## config.mk

```make
export PLATFORM = asap7
export DESIGN_NAME = descrambler_rx_flat
export DESIGN_NICKNAME = d
export VERILOG_FILES = /design/src/rtl/descrambler_rx_if.sv /design/src/rtl/descrambler_rx.sv /design/src/flat_wrapper.sv
export SDC_FILE = /design/constraint.sdc
export NUM_CORES = 1
export LEC_CHECK = 0
export ABC_AREA = 1
export BUFFER_PORTS_ARGS = -buffer_cell BUFx2_ASAP7_75t_R
export CORE_ASPECT_RATIO = 1.5
export CORE_MARGIN = 2.5
export CORE_UTILIZATION = 60
export CORNER = TC
export CTS_CLUSTER_DIAMETER = 25
export DETAILED_ROUTE_END_ITERATION = 12
export PLACE_DENSITY = 0.81
export SETUP_SLACK_MARGIN = 40.0
export SYNTH_ARGS = -nofsm -noshare
export SYNTH_HDL_FRONTEND = slang
export SYNTH_SLANG_ARGS = --single-unit
export TNS_END_PERCENT = 5
```

## constraint.sdc

```tcl
# times in ps, capacitances in fF
create_clock -name clk -period 370 [get_ports clk]
set_input_delay 37 -clock clk [delete_from_list [all_inputs] [get_ports clk]]
set_output_delay 37 -clock clk [all_outputs]
set_load 2 [all_outputs]
```

## src/rtl/descrambler_rx_if.sv

```systemverilog
// rtl/descrambler_rx_if.sv - serial bit stream into and out of the USB4 receive descrambler.
interface descrambler_rx_if #(
  parameter int ERR_W = 16
);
  logic             data_in;
  logic             enable;
  logic             descr_rst;
  logic             train;
  logic             data_out;
  logic             valid_out;
  logic             lock;
  logic [ERR_W-1:0] err_cnt;

  modport master (
    output data_in, enable, descr_rst, train,
    input  data_out, valid_out, lock, err_cnt
  );

  modport slave (
    input  data_in, enable, descr_rst, train,
    output data_out, valid_out, lock, err_cnt
  );
endinterface

```

## src/rtl/descrambler_rx.sv

```systemverilog
// rtl/descrambler_rx.sv - USB4 23-bit LFSR descrambler with training lock FSM and error counting.
module descrambler_rx #(
  parameter logic [22:0] SEED       = 23'h1BBBBB,
  parameter int          LOCK_LEN   = 64,
  parameter int          WIN_LEN    = 256,
  parameter int          ERR_THRESH = 4,
  parameter int          ERR_W      = 16
) (
  input logic         clk,
  input logic         rst,
  descrambler_rx_if.slave bus
);
  localparam logic [1:0] IDLE   = 2'd0;
  localparam logic [1:0] CHECK  = 2'd1;
  localparam logic [1:0] LOCKED = 2'd2;

  localparam int WC_W = $clog2(WIN_LEN + 1);
  localparam int WE_W = $clog2(ERR_THRESH + 1);
  localparam logic [7:0]      LOCK_V = 8'(LOCK_LEN);
  localparam logic [WC_W-1:0] WIN_V  = WC_W'(WIN_LEN);
  localparam logic [WE_W-1:0] THR_V  = WE_W'(ERR_THRESH);

  logic [22:0]      s;
  logic [1:0]       state;
  logic [7:0]       run;
  logic [WC_W-1:0]  win_cnt;
  logic [WE_W-1:0]  win_err;
  logic [ERR_W-1:0] err_q;
  logic             data_q;
  logic             valid_q;
  logic             lock_q;

  logic             k;
  logic             e;
  logic [22:0]      s_next;
  logic [7:0]       run_next;
  logic [WC_W-1:0]  wc_next;
  logic [WE_W-1:0]  we_next;

  always_comb begin
    k        = s[22];
    e        = bus.data_in ^ k;
    s_next   = {s[21:0], s[22] ^ s[20] ^ s[15] ^ s[7] ^ s[4] ^ s[1]};
    // run is zero in IDLE, so the first training bit lands on 0 or 1 as a CHECK bit
    run_next = e ? 8'd0 : ((run == 8'hFF) ? run : run + 8'd1);
    wc_next  = win_cnt + 1'b1;
    we_next  = win_err + {{(WE_W-1){1'b0}}, e};
  end

  always_ff @(posedge clk or posedge rst) begin
    if (rst) begin
      s       <= SEED;
      state   <= IDLE;
      run     <= '0;
      win_cnt <= '0;
      win_err <= '0;
      err_q   <= '0;
      data_q  <= 1'b0;
      valid_q <= 1'b0;
      lock_q  <= 1'b0;
    end else if (bus.descr_rst) begin
      s       <= SEED;
      state   <= IDLE;
      run     <= '0;
      win_cnt <= '0;
      win_err <= '0;
      err_q   <= '0;
      valid_q <= 1'b0;
      lock_q  <= 1'b0;
    end else if (bus.enable) begin
      s       <= s_next;
      data_q  <= e;
      valid_q <= 1'b1;
      if (bus.train) begin
        if (e && (err_q != '1)) err_q <= err_q + 1'b1;
        if (state == LOCKED) begin
          // threshold is checked before the window closes, so a closing-bit error counts here
          if (we_next == THR_V) begin
            state   <= CHECK;
            lock_q  <= 1'b0;
            run     <= '0;
            win_cnt <= '0;
            win_err <= '0;
          end else if (wc_next == WIN_V) begin
            win_cnt <= '0;
            win_err <= '0;
          end else begin
            win_cnt <= wc_next;
            win_err <= we_next;
          end
        end else begin
          run <= run_next;
          if (run_next == LOCK_V) begin
            state   <= LOCKED;
            lock_q  <= 1'b1;
            win_cnt <= '0;
            win_err <= '0;
          end else begin
            state <= CHECK;
          end
        end
      end
    end else begin
      valid_q <= 1'b0;
    end
  end

  assign bus.data_out  = data_q;
  assign bus.valid_out = valid_q;
  assign bus.lock      = lock_q;
  assign bus.err_cnt   = err_q;
endmodule

```

## src/flat_wrapper.sv

```systemverilog
// flat-port wrapper written by rule: the top's interface ports become plain ports
module descrambler_rx_flat 
#(
  parameter logic [22:0] SEED       = 23'h1BBBBB,
  parameter int          LOCK_LEN   = 64,
  parameter int          WIN_LEN    = 256,
  parameter int          ERR_THRESH = 4,
  parameter int          ERR_W      = 16
)
  (clk, rst, bus_data_in, bus_enable, bus_descr_rst, bus_train, bus_data_out, bus_valid_out, bus_lock, bus_err_cnt);
  descrambler_rx_if #(.ERR_W(ERR_W)) bus_i ();
  input logic clk;
  input logic rst;
  input wire logic [$bits(bus_i.data_in)-1:0] bus_data_in;
  input wire logic [$bits(bus_i.enable)-1:0] bus_enable;
  input wire logic [$bits(bus_i.descr_rst)-1:0] bus_descr_rst;
  input wire logic [$bits(bus_i.train)-1:0] bus_train;
  output wire logic [$bits(bus_i.data_out)-1:0] bus_data_out;
  output wire logic [$bits(bus_i.valid_out)-1:0] bus_valid_out;
  output wire logic [$bits(bus_i.lock)-1:0] bus_lock;
  output wire logic [$bits(bus_i.err_cnt)-1:0] bus_err_cnt;
  assign bus_i.data_in = bus_data_in;
  assign bus_i.enable = bus_enable;
  assign bus_i.descr_rst = bus_descr_rst;
  assign bus_i.train = bus_train;
  assign bus_data_out = bus_i.data_out;
  assign bus_valid_out = bus_i.valid_out;
  assign bus_lock = bus_i.lock;
  assign bus_err_cnt = bus_i.err_cnt;
  descrambler_rx #(.SEED(SEED), .LOCK_LEN(LOCK_LEN), .WIN_LEN(WIN_LEN), .ERR_THRESH(ERR_THRESH), .ERR_W(ERR_W)) u_core (.clk(clk), .rst(rst), .bus(bus_i));
endmodule
```

Word level (Yosys, flattened, before mapping). Index checks and enable logic that the tools add are counted.

Bits in registers: 64. Output and inout bits: 19. Input bits: 6.

Equal/unequal tests: 7. Add/subtract/negate cells: 4. Reductions and logical operators: 10. Mux-type cells: 41. Bitwise logic cells: 7.

Operators with widths (number): $mux 16 (4); $mux 9 (7); $mux 8 (7); $mux 23 (2); $mux 3 (7); $add 16x1->16 const B (1); $ne 16x16->1 const B (1); $mux 2 (6); $add 9x1->9 const B (1); $eq 9x9->1 const B (1); $reduce_and 3->1 (3); $add 8x1->8 const B (1); $eq 8x7->1 const B (1); $eq 8x8->1 const B (1); $mux 1 (8); $reduce_bool 2->1 (3); $xor 1x1->1 (6); $reduce_and 4->1 (1); $add 3x1->3 (1); $eq 3x3->1 const B (1); $ne 3x3->1 const B (1); $reduce_bool 3->1 (1); $eq 2x2->1 const B (1); $reduce_and 2->1 (1); 2 further kinds (2).

Depth between registers and ports, before layout. Gate-level depths: netlist of run 1.

Depth after elaboration: 9. Gate-level depth with buffers: 11. Mapped depth without buffers: 10.

Least setup slack after synthesis of run 1. No wires, ideal clock.

Path kind: register to register. Start point: register u_core.run[0]. End point: register u_core.win_cnt[0]. Setup time: 25.2 ps. Slack: 11.9 ps. Required time: 344.8 ps. Path buffers: 1. Stages on the path, launching flop included: 11. Arrival: 332.8 ps. Period minus slack after synthesis: 358.1 ps. Cell sequence: DFFASRHQNx1 -> NOR2x1 -> NAND2x1 -> NOR2x1 -> OAI21x1 -> AND2x2 -> NAND2x1 -> OAI21x1 -> NAND2x1 -> BUFx4f -> OAI21x1.

Word-level cells in the longest chain between the ends: 6.

Ends and longest elaborated chain: start: declaration (line descrambler_rx.sv:25) `logic [7:0] run;`; start signal: assignment (line descrambler_rx.sv:92) `run <= run_next;`; $add 8x1->8 / $eq 8x8->1 (equally long branches) (line descrambler_rx.sv:45) `run_next = e ? 8'd0 : ((run == 8'hFF) ? run : run + 8'd1);`; $mux 8 * (2 in series) (line descrambler_rx.sv:45); $eq 8x7->1 * (line descrambler_rx.sv:93) `if (run_next == LOCK_V) begin`; $reduce_bool 3->1 (no source line) *; $reduce_and 3->1 (no source line) *; end signal: assignment (line descrambler_rx.sv:88) `win_cnt <= wc_next;`; end: declaration (line descrambler_rx.sv:26) `logic [WC_W-1:0] win_cnt;`.

Mark *: on every way between the ends. The rest lies on a longest branch, timed or not. A chain may end at the register's enable or synchronous reset.

Final worst setup path of run 1.
Start point: register u_core.run[1]. End point: register u_core.win_cnt[6].

The elaborated chain is that of the path after synthesis.

==> summary.txt, run 1 <==
Status: finished clean
Longest Clk Path Bufs: 2
Setup tns final: 0 ps
R2R setup slack: 43 ps
Routed vias/inst: 6.21
Synth Warn #: 1
Max IR drop VDD: 2.52 mV
Post-layout util: 73.8%
Gpl congestion: 0.544
Area of the multi-input gates: 29.3 um^2
Chip height: 17.0 um
HPWL after DPL: 727 um
FF-to-FF path depth: 9
Row cnt: 43
Max-slew violation count: 0
Fill count: 499
Clock transition at path regs: 24 ps
Worst-path maximum fanout: 6
Leak: 49.0 nW
Synth Register Bits: 64
Mapped Cells: 396
Crit path from: u_core.run[1]$_DFFE_PP0P_
Number of distinct library cells after synthesis: 30
Initial core utilization: 62.4%
CTS tree: done
All-Layer GR Usage: 5.64%
H-tree depth: 3
Root buffer cell: BUFx4
Hold crit path type: in2async
Worst reg2reg path startpoint: u_core.run[1]$_DFFE_PP0P_
IO buf count: 24
Pin count of the biggest net entering global routing: 42
Final Hold Vio Count: 0
Design area: 67.6 um^2
Critical path startpoint category: flop
Routed len/inst: 1.67 um
Register area: 24.3 um^2
Total die area: 220 um^2
Share of layout cells above drive strength 1: 22.8%
Cell Area, Synth: 57.1 um^2
Worst slew pin tran: 170 ps
Avg Inst Size Synth: 0.144 um^2
R2r endpoint: u_core.win_cnt[6]$_DFFE_PP0P_
Slew headroom: 46.7%
Global-route wire length before repair: 1630 um
Antenna viol nets, final: 0
Routed via count: 3,722
Worst EP required: 414 ps
Placed cell area: 64.7 um^2
Final Skew: 4.37 ps
Maximum operating frequency: 3050 MHz
Post-layout minimum cycle time: 327 ps
Routed WL: 1000 um
Area growth from synthesis to layout: 18.3%
Number of max-cap violations: 0
Post-synthesis sequential area ratio: 42.5%
# DRC: 0
Clock sinks: 64
# IOs: 25
Clock insertion delay at the later pin of the skew report: 64 ps
RSZ-0062 raised after global routing: true
Critical path endpoint category: flop
PwrDens: 5470 nW/um^2
Core ar.: 91.5 um^2
Period utilisation layout: 88.5%
Total gr overflow: 0
Final setup fails: 0
Most frequent cells in the layout: 64 x DFFASRHQNx1, 64 x TIEHIx1, 63 x INVx1, 47 x OAI21x1, 43 x NOR2x1
Vias in the first global route: 3,488
Diodes inserted: 0
CTS buffer count: 9
Iteration-0 DRC Markers: 93
Number of detailed-route iterations in the first pass: 3
Crit path kind: reg2reg
Nets: 514
Total power: 0.370 mW
Arrival @ worst endpoint: 372 ps
Die Wd: 13.0 um
sequential cells by signal (all words and copies together) (netlist names):
register,count
u_core.bus.data_out,1
u_core.bus.err_cnt,16
u_core.bus.lock,1
u_core.bus.valid_out,1
u_core.run,8
u_core.s,23
u_core.state,2
u_core.win_cnt,9
u_core.win_err,3
timing repair:
action                                 in CTS  in global routing
setup buffers                               0                  7
pin swaps                                   0                  8
setup endpoints to repair                  18                 33
endpoints found under the hold margin      10                  0
cloned                                      0                  2
gates resized for setup                     2                  4
hold buffers                                2                  0
critical path, cell delays in order (launching register included):
cell and delay (ps):
DFFASRHQNx1 78, NOR2x1 27, BUFx3 28, XNOR2x2 38, OAI21x1 20, AND2x2 27, NAND2x1 14, OAI21x1 29
NAND2x2 24, OAI21x1 19
metrics by stage:
step	setup WS [ps]	cells	hold slack, ps
3_5_place_dp	24.4	572	57.0
4_1_cts	38.7	590	12.4
6_report	42.5	599	10.2
5_1_grt	32.6	599	9.86
3_3_place_gp	29.8	572	56.9
2_1_floorplan	18.0	459	55.6
power breakdown:
| group | internal [mW] | switching (mW) |
|---|---|---|
| Combinational | 0.0246 | 0.0450 |
| Sequential | 0.145 | 0.00709 |
| Clock | 0.0652 | 0.0831 |
| Total | 0.234 | 0.135 |
synth_stat cells:
cell type,count,share of area (%)
AND2x2,11,1.7
AND3x1,5,0.77
AO21x1,10,1.5
AO21x2,1,0.18
AO22x1,7,1.6
AOI21x1,18,3.7
AOI22x1,16,4.1
BUFx2,7,0.89
BUFx3,4,0.61
BUFx4f,1,0.20
BUFx6f,1,0.26
DFFASRHQNx1,64,42
INVx1,65,5.0
INVx2,1,0.10
NAND2x1,33,5.1
NAND2x2,4,1.0
NAND3x1,15,4.2
NAND3x2,1,0.51
NOR2x1,43,6.6
NOR2x2,2,0.51
NOR3x1,3,0.84
OA21x2,4,0.71
OAI21x1,47,9.6
OAI22x1,1,0.26
OR3x1,8,1.2
OR4x1,1,0.18
TIEHIx1,1,0.077
XNOR2x2,3,0.84
XOR2x1,1,0.31
XOR2x2,18,5.1
worst max path at each step:
stage,end,slack [ps],cells past startpoint
global route,u_core.win_cnt[1]$_DFFE_PP0P_,33,9
finish,u_core.win_cnt[6]$_DFFE_PP0P_,43,9
detailed placement,u_core.win_err[2]$_DFFE_PP0P_,24,8
floorplan,u_core.run[0]$_DFFE_PP0P_,18,9
CTS,u_core.bus.err_cnt[11]$_DFFE_PP0P_,39,9
global placement,u_core.win_cnt[7]$_DFFE_PP0P_,30,9
cells by family after synthesis:
logic type,synth area share (%)
xor+xnor,6.20
buf+inv,7.04
simple gates,22.6
flops,42.5
other cells,0.0766
compound gates,21.6
layer usage:
metal / wire [um] / vias up / track usage [%]
M1: - / 1431 / -
M2: 309 / 2074 / 10.9
M3: 560 / 194 / 12.2
M4: 112 / 23 / 2.87
M5: 20 / 0 / 1.52
M6: 0 / 0 / 0
M7: 0 / - / 0
area by class of cell:
| class | instances | area share [%] |
|---|---|---|
| Tie cell | 64 | 4.14 |
| Tap cell | 86 | 3.71 |
| Multi-Input combinational cell | 254 | 43.4 |
| Inverter | 66 | 4.36 |
| Sequential cell | 64 | 35.9 |
| Timing Repair Buffer | 49 | 6.00 |
| Clock inverter | 5 | 0.712 |
| Clock buffer | 11 | 1.77 |
Note: power is estimated with default switching activity, not from simulation.
==> run 2: changes to the inputs <==
--- a/config.mk
+++ b/config.mk
@@ -7,7 +7,7 @@
 export LEC_CHECK = 0
 export ABC_AREA = 1
 export BUFFER_PORTS_ARGS = -buffer_cell BUFx2_ASAP7_75t_R
-export CORE_ASPECT_RATIO = 1.5
+export CORE_ASPECT_RATIO = 1.25
 export CORE_MARGIN = 2.5
 export CORE_UTILIZATION = 60
 export CORNER = TC
==> constraint.sdc (replaced) <==
# times in ps, capacitances in fF
create_clock -name clk -period 370 [get_ports clk]
set_input_delay 55.5 -clock clk [delete_from_list [all_inputs] [get_ports clk]]
set_output_delay 55.5 -clock clk [all_outputs]
set_load 2 [all_outputs]
==> summary.txt, run 2 (synthesis gave the netlist of run 1 again) <==
Placed cell area: 64.4 um^2 (-0.59%)
Final hold slack: 18.2 ps (+8.02 ps)
Routed len/inst: 1.61 um (-3.6%)
M3 Use GR: 11.3% (-0.83 points)
Period utilisation layout: 89.9% (+1.4 points)
Share of layout cells above drive strength 1: 21.9% (-0.87 points)
Maximum operating frequency: 3010 MHz (-1.5%)
Critical path endpoint category: flop
Design area: 66.4 um^2 (-1.7%)
FF-to-FF path depth: 9 (unchanged)
Crit path kind: reg2reg
CTS buffer count: 9 (unchanged)
Pre-CTS setup slack: 22.7 ps (-1.71 ps)
Routed WL: 942 um (-6.0%)
Initial core utilization: 62.8% (+0.38 points)
Critical path's top delay family: simple AND/OR/NAND/NOR gates
Max reg flops: 23 (unchanged)
Crit path from: u_core.run[1]$_DFFE_PP0P_
Die Wd: 13.7 um (+5.9%)
Vias in the first global route: 3,412 (-2.2%)
Iteration-0 DRC Markers: 73 (-22%)
Most frequent cells in the layout: 64 x DFFASRHQNx1, 64 x TIEHIx1, 63 x INVx1, 47 x OAI21x1, 42 x NOR2x1
Total die area: 218 um^2 (-0.63%)
Area growth from synthesis to layout: 16.3%
Number of detailed-route iterations in the first pass: 4 (+1)
Status: finished clean
Diodes inserted: 0 (unchanged)
Max IR drop VDD: 2.22 mV (-12%)
CP endpoint: u_core.win_err[0]$_DFFE_PP0P_
Clock insertion delay at the later pin of the skew report: 64 ps (about the same)
Critical path startpoint category: flop
Routed vias/inst: 6.27 (+0.83%)
Final Skew: 6.28 ps (+1.91 ps)
Total power: 0.347 mW (-6.0%)
Chip height: 15.9 um (-6.1%)
Hold Path Stages: 2
M2 Wirelength: 319 um (+3.2%)
Post-layout minimum cycle time: 333 ps (+5.04 ps)
Row cnt: 39 (-9.3%)
Routed via count: 3,659 (-1.7%)
Critical Path, Cell by Cell: NOR2x1 > NAND2x1 > NOR2x2 > OAI21x1 > AND2x2 > NAND2x1 > OAI21x1 > NAND2x2 > OAI21x1
Slew headroom: 33.6% (-13 points)
R2R setup slack: 37 ps (-5 ps)
H-tree depth: 3 (unchanged)
Internal: 0.220 mW (-6.1%)
Worst path depth: 9 (unchanged)
Clk pwr share: 36.9% (-3.2 points)
Arrival @ worst endpoint: 376 ps (+4 ps)
Clock transition at path regs: 34 ps (+10 ps)
CTS tree: done
WL M3: 504 um (-10%)
Worst path slowest cell: DFFASRHQNx1
Global-route wire length before repair: 1590 um (-2.6%)
HPWL after DPL: 714 um (-1.7%)
Clock sinks: 64 (unchanged)
Gr busiest metal: M3
Core ar.: 91.0 um^2 (-0.61%)
PwrDens: 5230 nW/um^2 (-4.3%)
Setup tns final: 0 ps (unchanged)
Switching pwr: 0.127 mW (-5.8%)
Comb pwr share: 19.6% (+0.8 points)
Worst EP required: 413 ps (about the same)
Longest Clk Path Bufs: 2 (unchanged)
Post-route setup slack: 37.5 ps (-5.04 ps)
Nets: 507 (-1.4%)
# DRC: 0 (unchanged)
All-Layer GR Usage: 5.42% (-0.22 points)
Root buffer cell: BUFx2
M4 Use GR: 2.28% (-0.59 points)
WL M4: 94 um (-16%)
Flop pwr share: 43.5% (+2.5 points)
Worst slew pin tran: 212 ps (+42.0 ps)
Crit path buf inv count: 0 (-1)
Worst reg2reg path startpoint: u_core.run[1]$_DFFE_PP0P_
IO buf count: 24 (unchanged)
Leak: 47.7 nW (-2.7%)
CP max stage delay: 78 ps (about the same)
Antenna viol nets, final: 0 (unchanged)
Hold crit path type: in2reg
Pin count of the biggest net entering global routing: 43 (+2.4%)
Switching Share: 36.7% (+0.067 points)
Most frequent cell on the critical path: OAI21x1
Final Hold Vio Count: 0 (unchanged)
Number of max-cap violations: 0 (unchanged)
Gpl congestion: 0.575 (+5.6%)
Max-slew violation count: 0 (unchanged)
Worst-path maximum fanout: 11 (+5)
Final setup fails: 0 (unchanged)
R2r endpoint: u_core.win_err[0]$_DFFE_PP0P_
RSZ-0062 raised after global routing: true
M2 Usage GRT: 11.2% (+0.33 points)
Largest Register: u_core.s
Total gr overflow: 0 (unchanged)
# IOs: 25 (unchanged)
run 2: routing by layer:
| layer | part of all wire [%] | up-vias |
|---|---|---|
| M3 | 54 | 195 |
| M7 | 0 | - |
| M2 | 34 | 2015 |
| M1 | - | 1415 |
| M4 | 10 | 34 |
| M5 | 2.4 | 0 |
| M6 | 0 | 0 |
run 2: worst min-delay path by stage:
| stage | to | startpoint |
|---|---|---|
| 2_1_floorplan | u_core.s[15]$_DFFE_PP1P_ | u_core.s[14]$_DFFE_PP0P_ |
| 3_3_place_gp | u_core.s[3]$_DFFE_PP1P_ | u_core.s[2]$_DFFE_PP0P_ |
| 3_5_place_dp | u_core.s[11]$_DFFE_PP1P_ | u_core.s[10]$_DFFE_PP0P_ |
| 4_1_cts | u_core.bus.err_cnt[6]$_DFFE_PP0P_ | bus_descr_rst |
| 5_1_grt | u_core.bus.err_cnt[1]$_DFFE_PP0P_ | bus_descr_rst |
| 6_report | u_core.bus.err_cnt[6]$_DFFE_PP0P_ | bus_descr_rst |
run 2: timing repair:
action                     in CTS  in global routing
pin swaps                       0                  2
setup buffers                   0                  5
resized for setup               2                  2
hold endpoints to repair        0                  0
hold buffers                    0                  0
setup endpoints to repair      21                 36
run 2: area by class of cell:
class,instances,area [um^2]
Clock inverter,4,0.321
Tie cell,64,2.80
Timing Repair Buffer,44,3.62
Multi-Input combinational cell,252,29.1
Sequential cell,64,24.3
Clock buffer,12,1.11
Tap cell,78,2.27
Fill cell,462,24.5
Inverter,66,2.95
run 2: power groups by stage:
stage | clock network [mW] | logic (mW) | registers [mW]
6_report | 0.128 | 0.0680 | 0.151
5_1_grt | 0.137 | 0.0717 | 0.152
4_1_cts | 0.129 | 0.0671 | 0.151
3_5_place_dp | 0 | 0.0665 | 0.156
3_3_place_gp | 0 | 0.0661 | 0.156
2_1_floorplan | 0 | 0.0528 | 0.158
run 2: per-stage QoR:
step / utilization (%) / std cells
2_1_floorplan: - / 459
3_3_place_gp: 70.8 / 563
3_5_place_dp: 70.8 / 563
4_1_cts: 72.4 / 579
5_1_grt: 73.0 / 584
6_report: 73.0 / 584
==> run 3: changes to the inputs <==
--- a/config.mk
+++ b/config.mk
@@ -6,15 +6,16 @@
 export NUM_CORES = 1
 export LEC_CHECK = 0
 export ABC_AREA = 1
-export BUFFER_PORTS_ARGS = -buffer_cell BUFx2_ASAP7_75t_R
+export BUFFER_PORTS_ARGS = -buffer_cell BUFx4_ASAP7_75t_R
 export CORE_ASPECT_RATIO = 1.25
 export CORE_MARGIN = 2.5
-export CORE_UTILIZATION = 60
+export CORE_UTILIZATION = 55
 export CORNER = TC
 export CTS_CLUSTER_DIAMETER = 25
 export DETAILED_ROUTE_END_ITERATION = 12
-export PLACE_DENSITY = 0.81
+export PLACE_DENSITY = 0.75
 export SETUP_SLACK_MARGIN = 40.0
+export SLEW_MARGIN = 30
 export SYNTH_ARGS = -nofsm -noshare
 export SYNTH_HDL_FRONTEND = slang
 export SYNTH_SLANG_ARGS = --single-unit
==> summary.txt, run 3 (synthesis gave the netlist of run 1 again) <==
Crit path buf inv count: 2 (+2)
CP max stage delay: 71 ps (-7 ps)
Comb pwr share: 19.4% (-0.2 points)
Hold crit path type: in2reg
Core ar.: 100 um^2 (+10%)
Hold Path Stages: 2 (unchanged)
Routed via count: 3,632 (-0.74%)
CTS tree: done
Global-route wire length before repair: 1560 um (-2.0%)
Crit path kind: reg2reg
Setup tns final: 0 ps (unchanged)
Leak: 52.0 nW (+8.9%)
CTS buffer count: 9 (unchanged)
Routed len/inst: 1.59 um (-1.6%)
Pin count of the biggest net entering global routing: 37 (-14%)
Total die area: 231 um^2 (+6.0%)
Area growth from synthesis to layout: 19.7%
Critical path endpoint category: flop
Worst path depth: 10 (+1)
Die Wd: 14.1 um (+2.8%)
Post-route setup slack: 46.8 ps (+9.32 ps)
Max IR drop VDD: 2.68 mV (+20%)
Worst path slowest cell: DFFASRHQNx1
Chip height: 16.4 um (+3.0%)
Arrival @ worst endpoint: 367 ps (-9 ps)
Gpl congestion: 0.549 (-4.5%)
Internal: 0.234 mW (+6.3%)
Final Skew: 4.05 ps (-2.23 ps)
Critical path startpoint category: flop
Row cnt: 41 (+5.1%)
Switching pwr: 0.131 mW (+2.8%)
Final setup fails: 0 (unchanged)
Root buffer cell: BUFx4
Iteration-0 DRC Markers: 51 (-30%)
Longest Clk Path Bufs: 2 (unchanged)
Nets: 518 (+2.2%)
Clock transition at path regs: 23 ps (-11 ps)
Period utilisation layout: 87.4% (-2.5 points)
Number of max-cap violations: 0 (unchanged)
Switching Share: 35.9% (-0.77 points)
Clock insertion delay at the later pin of the skew report: 62 ps (about the same)
Critical path's top delay family: simple AND/OR/NAND/NOR gates
Worst EP required: 414 ps (about the same)
Flop pwr share: 41.5% (-2.0 points)
Most frequent cells in the layout: 64 x DFFASRHQNx1, 64 x TIEHIx1, 63 x INVx1, 47 x OAI21x1, 42 x NOR2x1
Total power: 0.365 mW (+5.0%)
Clock sinks: 64 (unchanged)
IO buf count: 24 (unchanged)
RSZ-0062 raised after global routing: true
Status: finished clean
Routed vias/inst: 6.06 (-3.2%)
Fill count: 570 (+23%)
Share of layout cells above drive strength 1: 23.4% (+1.5 points)
Design area: 68.4 um^2 (+3.0%)
Max-slew violation count: 0 (unchanged)
Initial core utilization: 56.9% (-5.9 points)
Placed cell area: 65.3 um^2 (+1.4%)
Slew headroom: 51.1% (+17 points)
PwrDens: 5330 nW/um^2 (+1.9%)
Routed WL: 951 um (+0.96%)
HPWL after DPL: 694 um (-2.9%)
Clk pwr share: 39.1% (+2.2 points)
Max reg flops: 23 (unchanged)
Antenna viol nets, final: 0 (unchanged)
Total gr overflow: 0 (unchanged)
Maximum operating frequency: 3090 MHz (+2.9%)
# IOs: 25 (unchanged)
H-tree depth: 3 (unchanged)
Number of detailed-route iterations in the first pass: 3 (-1)
Diodes inserted: 0 (unchanged)
Pre-CTS setup slack: 25.0 ps (+2.26 ps)
Worst-path maximum fanout: 11 (unchanged)
Post-layout minimum cycle time: 323 ps (-9.32 ps)
Largest Register: u_core.s
Critical Path, Cell by Cell: NOR2x1 > BUFx3 > XNOR2x2 > OAI21x1 > AND2x2 > NAND2x1 > OAI21x1 > NAND2x1 > BUFx4f > OAI21x1
Vias in the first global route: 3,401 (-0.32%)
Worst slew pin tran: 157 ps (-55.8 ps)
All-Layer GR Usage: 5.10% (-0.33 points)
Most frequent cell on the critical path: OAI21x1
FF-to-FF path depth: 10 (+1)
# DRC: 0 (unchanged)
Final Hold Vio Count: 0 (unchanged)
[run 3: layer usage]
layer | part of all wire, % | wire (um) | global-route usage [%]
M2 | 37 | 350 | 10.7
M6 | 0 | 0 | 0
M7 | 0 | 0 | 0
M4 | 8.9 | 85 | 2.29
M5 | 2.0 | 19 | 1.40
M3 | 52 | 496 | 10.4
[run 3: final cells by class]
type | instances | area, um^2 | area share (%)
clock buffers | 10 | 1.12 | 1.64
flip-flops and latches | 64 | 24.3 | 35.5
inverters | 66 | 2.95 | 4.30
tie cells | 64 | 2.80 | 4.09
multi-input cells | 253 | 29.2 | 42.7
repair buffers | 54 | 5.19 | 7.59
well taps | 82 | 2.39 | 3.49
clock inverters | 6 | 0.510 | 0.746
[run 3: power by group through the flow]
stage	combinational (mW)	clock [mW]	sequential, mW
2_1_floorplan	0.0528	0	0.158
3_3_place_gp	0.0684	0	0.156
3_5_place_dp	0.0686	0	0.156
4_1_cts	0.0690	0.144	0.152
5_1_grt	0.0749	0.151	0.152
6_report	0.0708	0.142	0.152
[run 3: what timing repair did]
action                                  4_1_cts  5_1_grt
setup buffers                                 1       13
hold endpoints to repair                      0        0
gates cloned                                  0        1
hold buffers                                  0        0
endpoints found under the setup margin       20       34
pin swaps                                     0        4
gates resized for setup                       1        5
[run 3: final timing paths]
check	slack [ps]	start	endpoint
setup / recovery	47	u_core.run[1]$_DFFE_PP0P_	u_core.win_cnt[5]$_DFFE_PP0P_
hold / removal	19	bus_descr_rst	u_core.bus.err_cnt[8]$_DFFE_PP0P_
setup reg to reg	47	u_core.run[1]$_DFFE_PP0P_	u_core.win_cnt[5]$_DFFE_PP0P_
hold reg to reg	54	u_core.s[6]$_DFFE_PP0P_	u_core.s[7]$_DFFE_PP1P_
max in group asynchronous	241	rst	u_core.win_err[2]$_DFFE_PP0P_
min in group asynchronous	28	rst	u_core.s[18]$_DFFE_PP0P_
[run 3: per-stage QoR]
step | cells | hold slack [ps] | utilization [%]
2_1_floorplan | 459 | 55.6 | -
3_3_place_gp | 568 | 56.6 | 65.0
3_5_place_dp | 568 | 56.9 | 65.0
4_1_cts | 585 | 19.1 | 66.7
5_1_grt | 599 | 17.3 | 68.1
6_report | 599 | 19.2 | 68.1
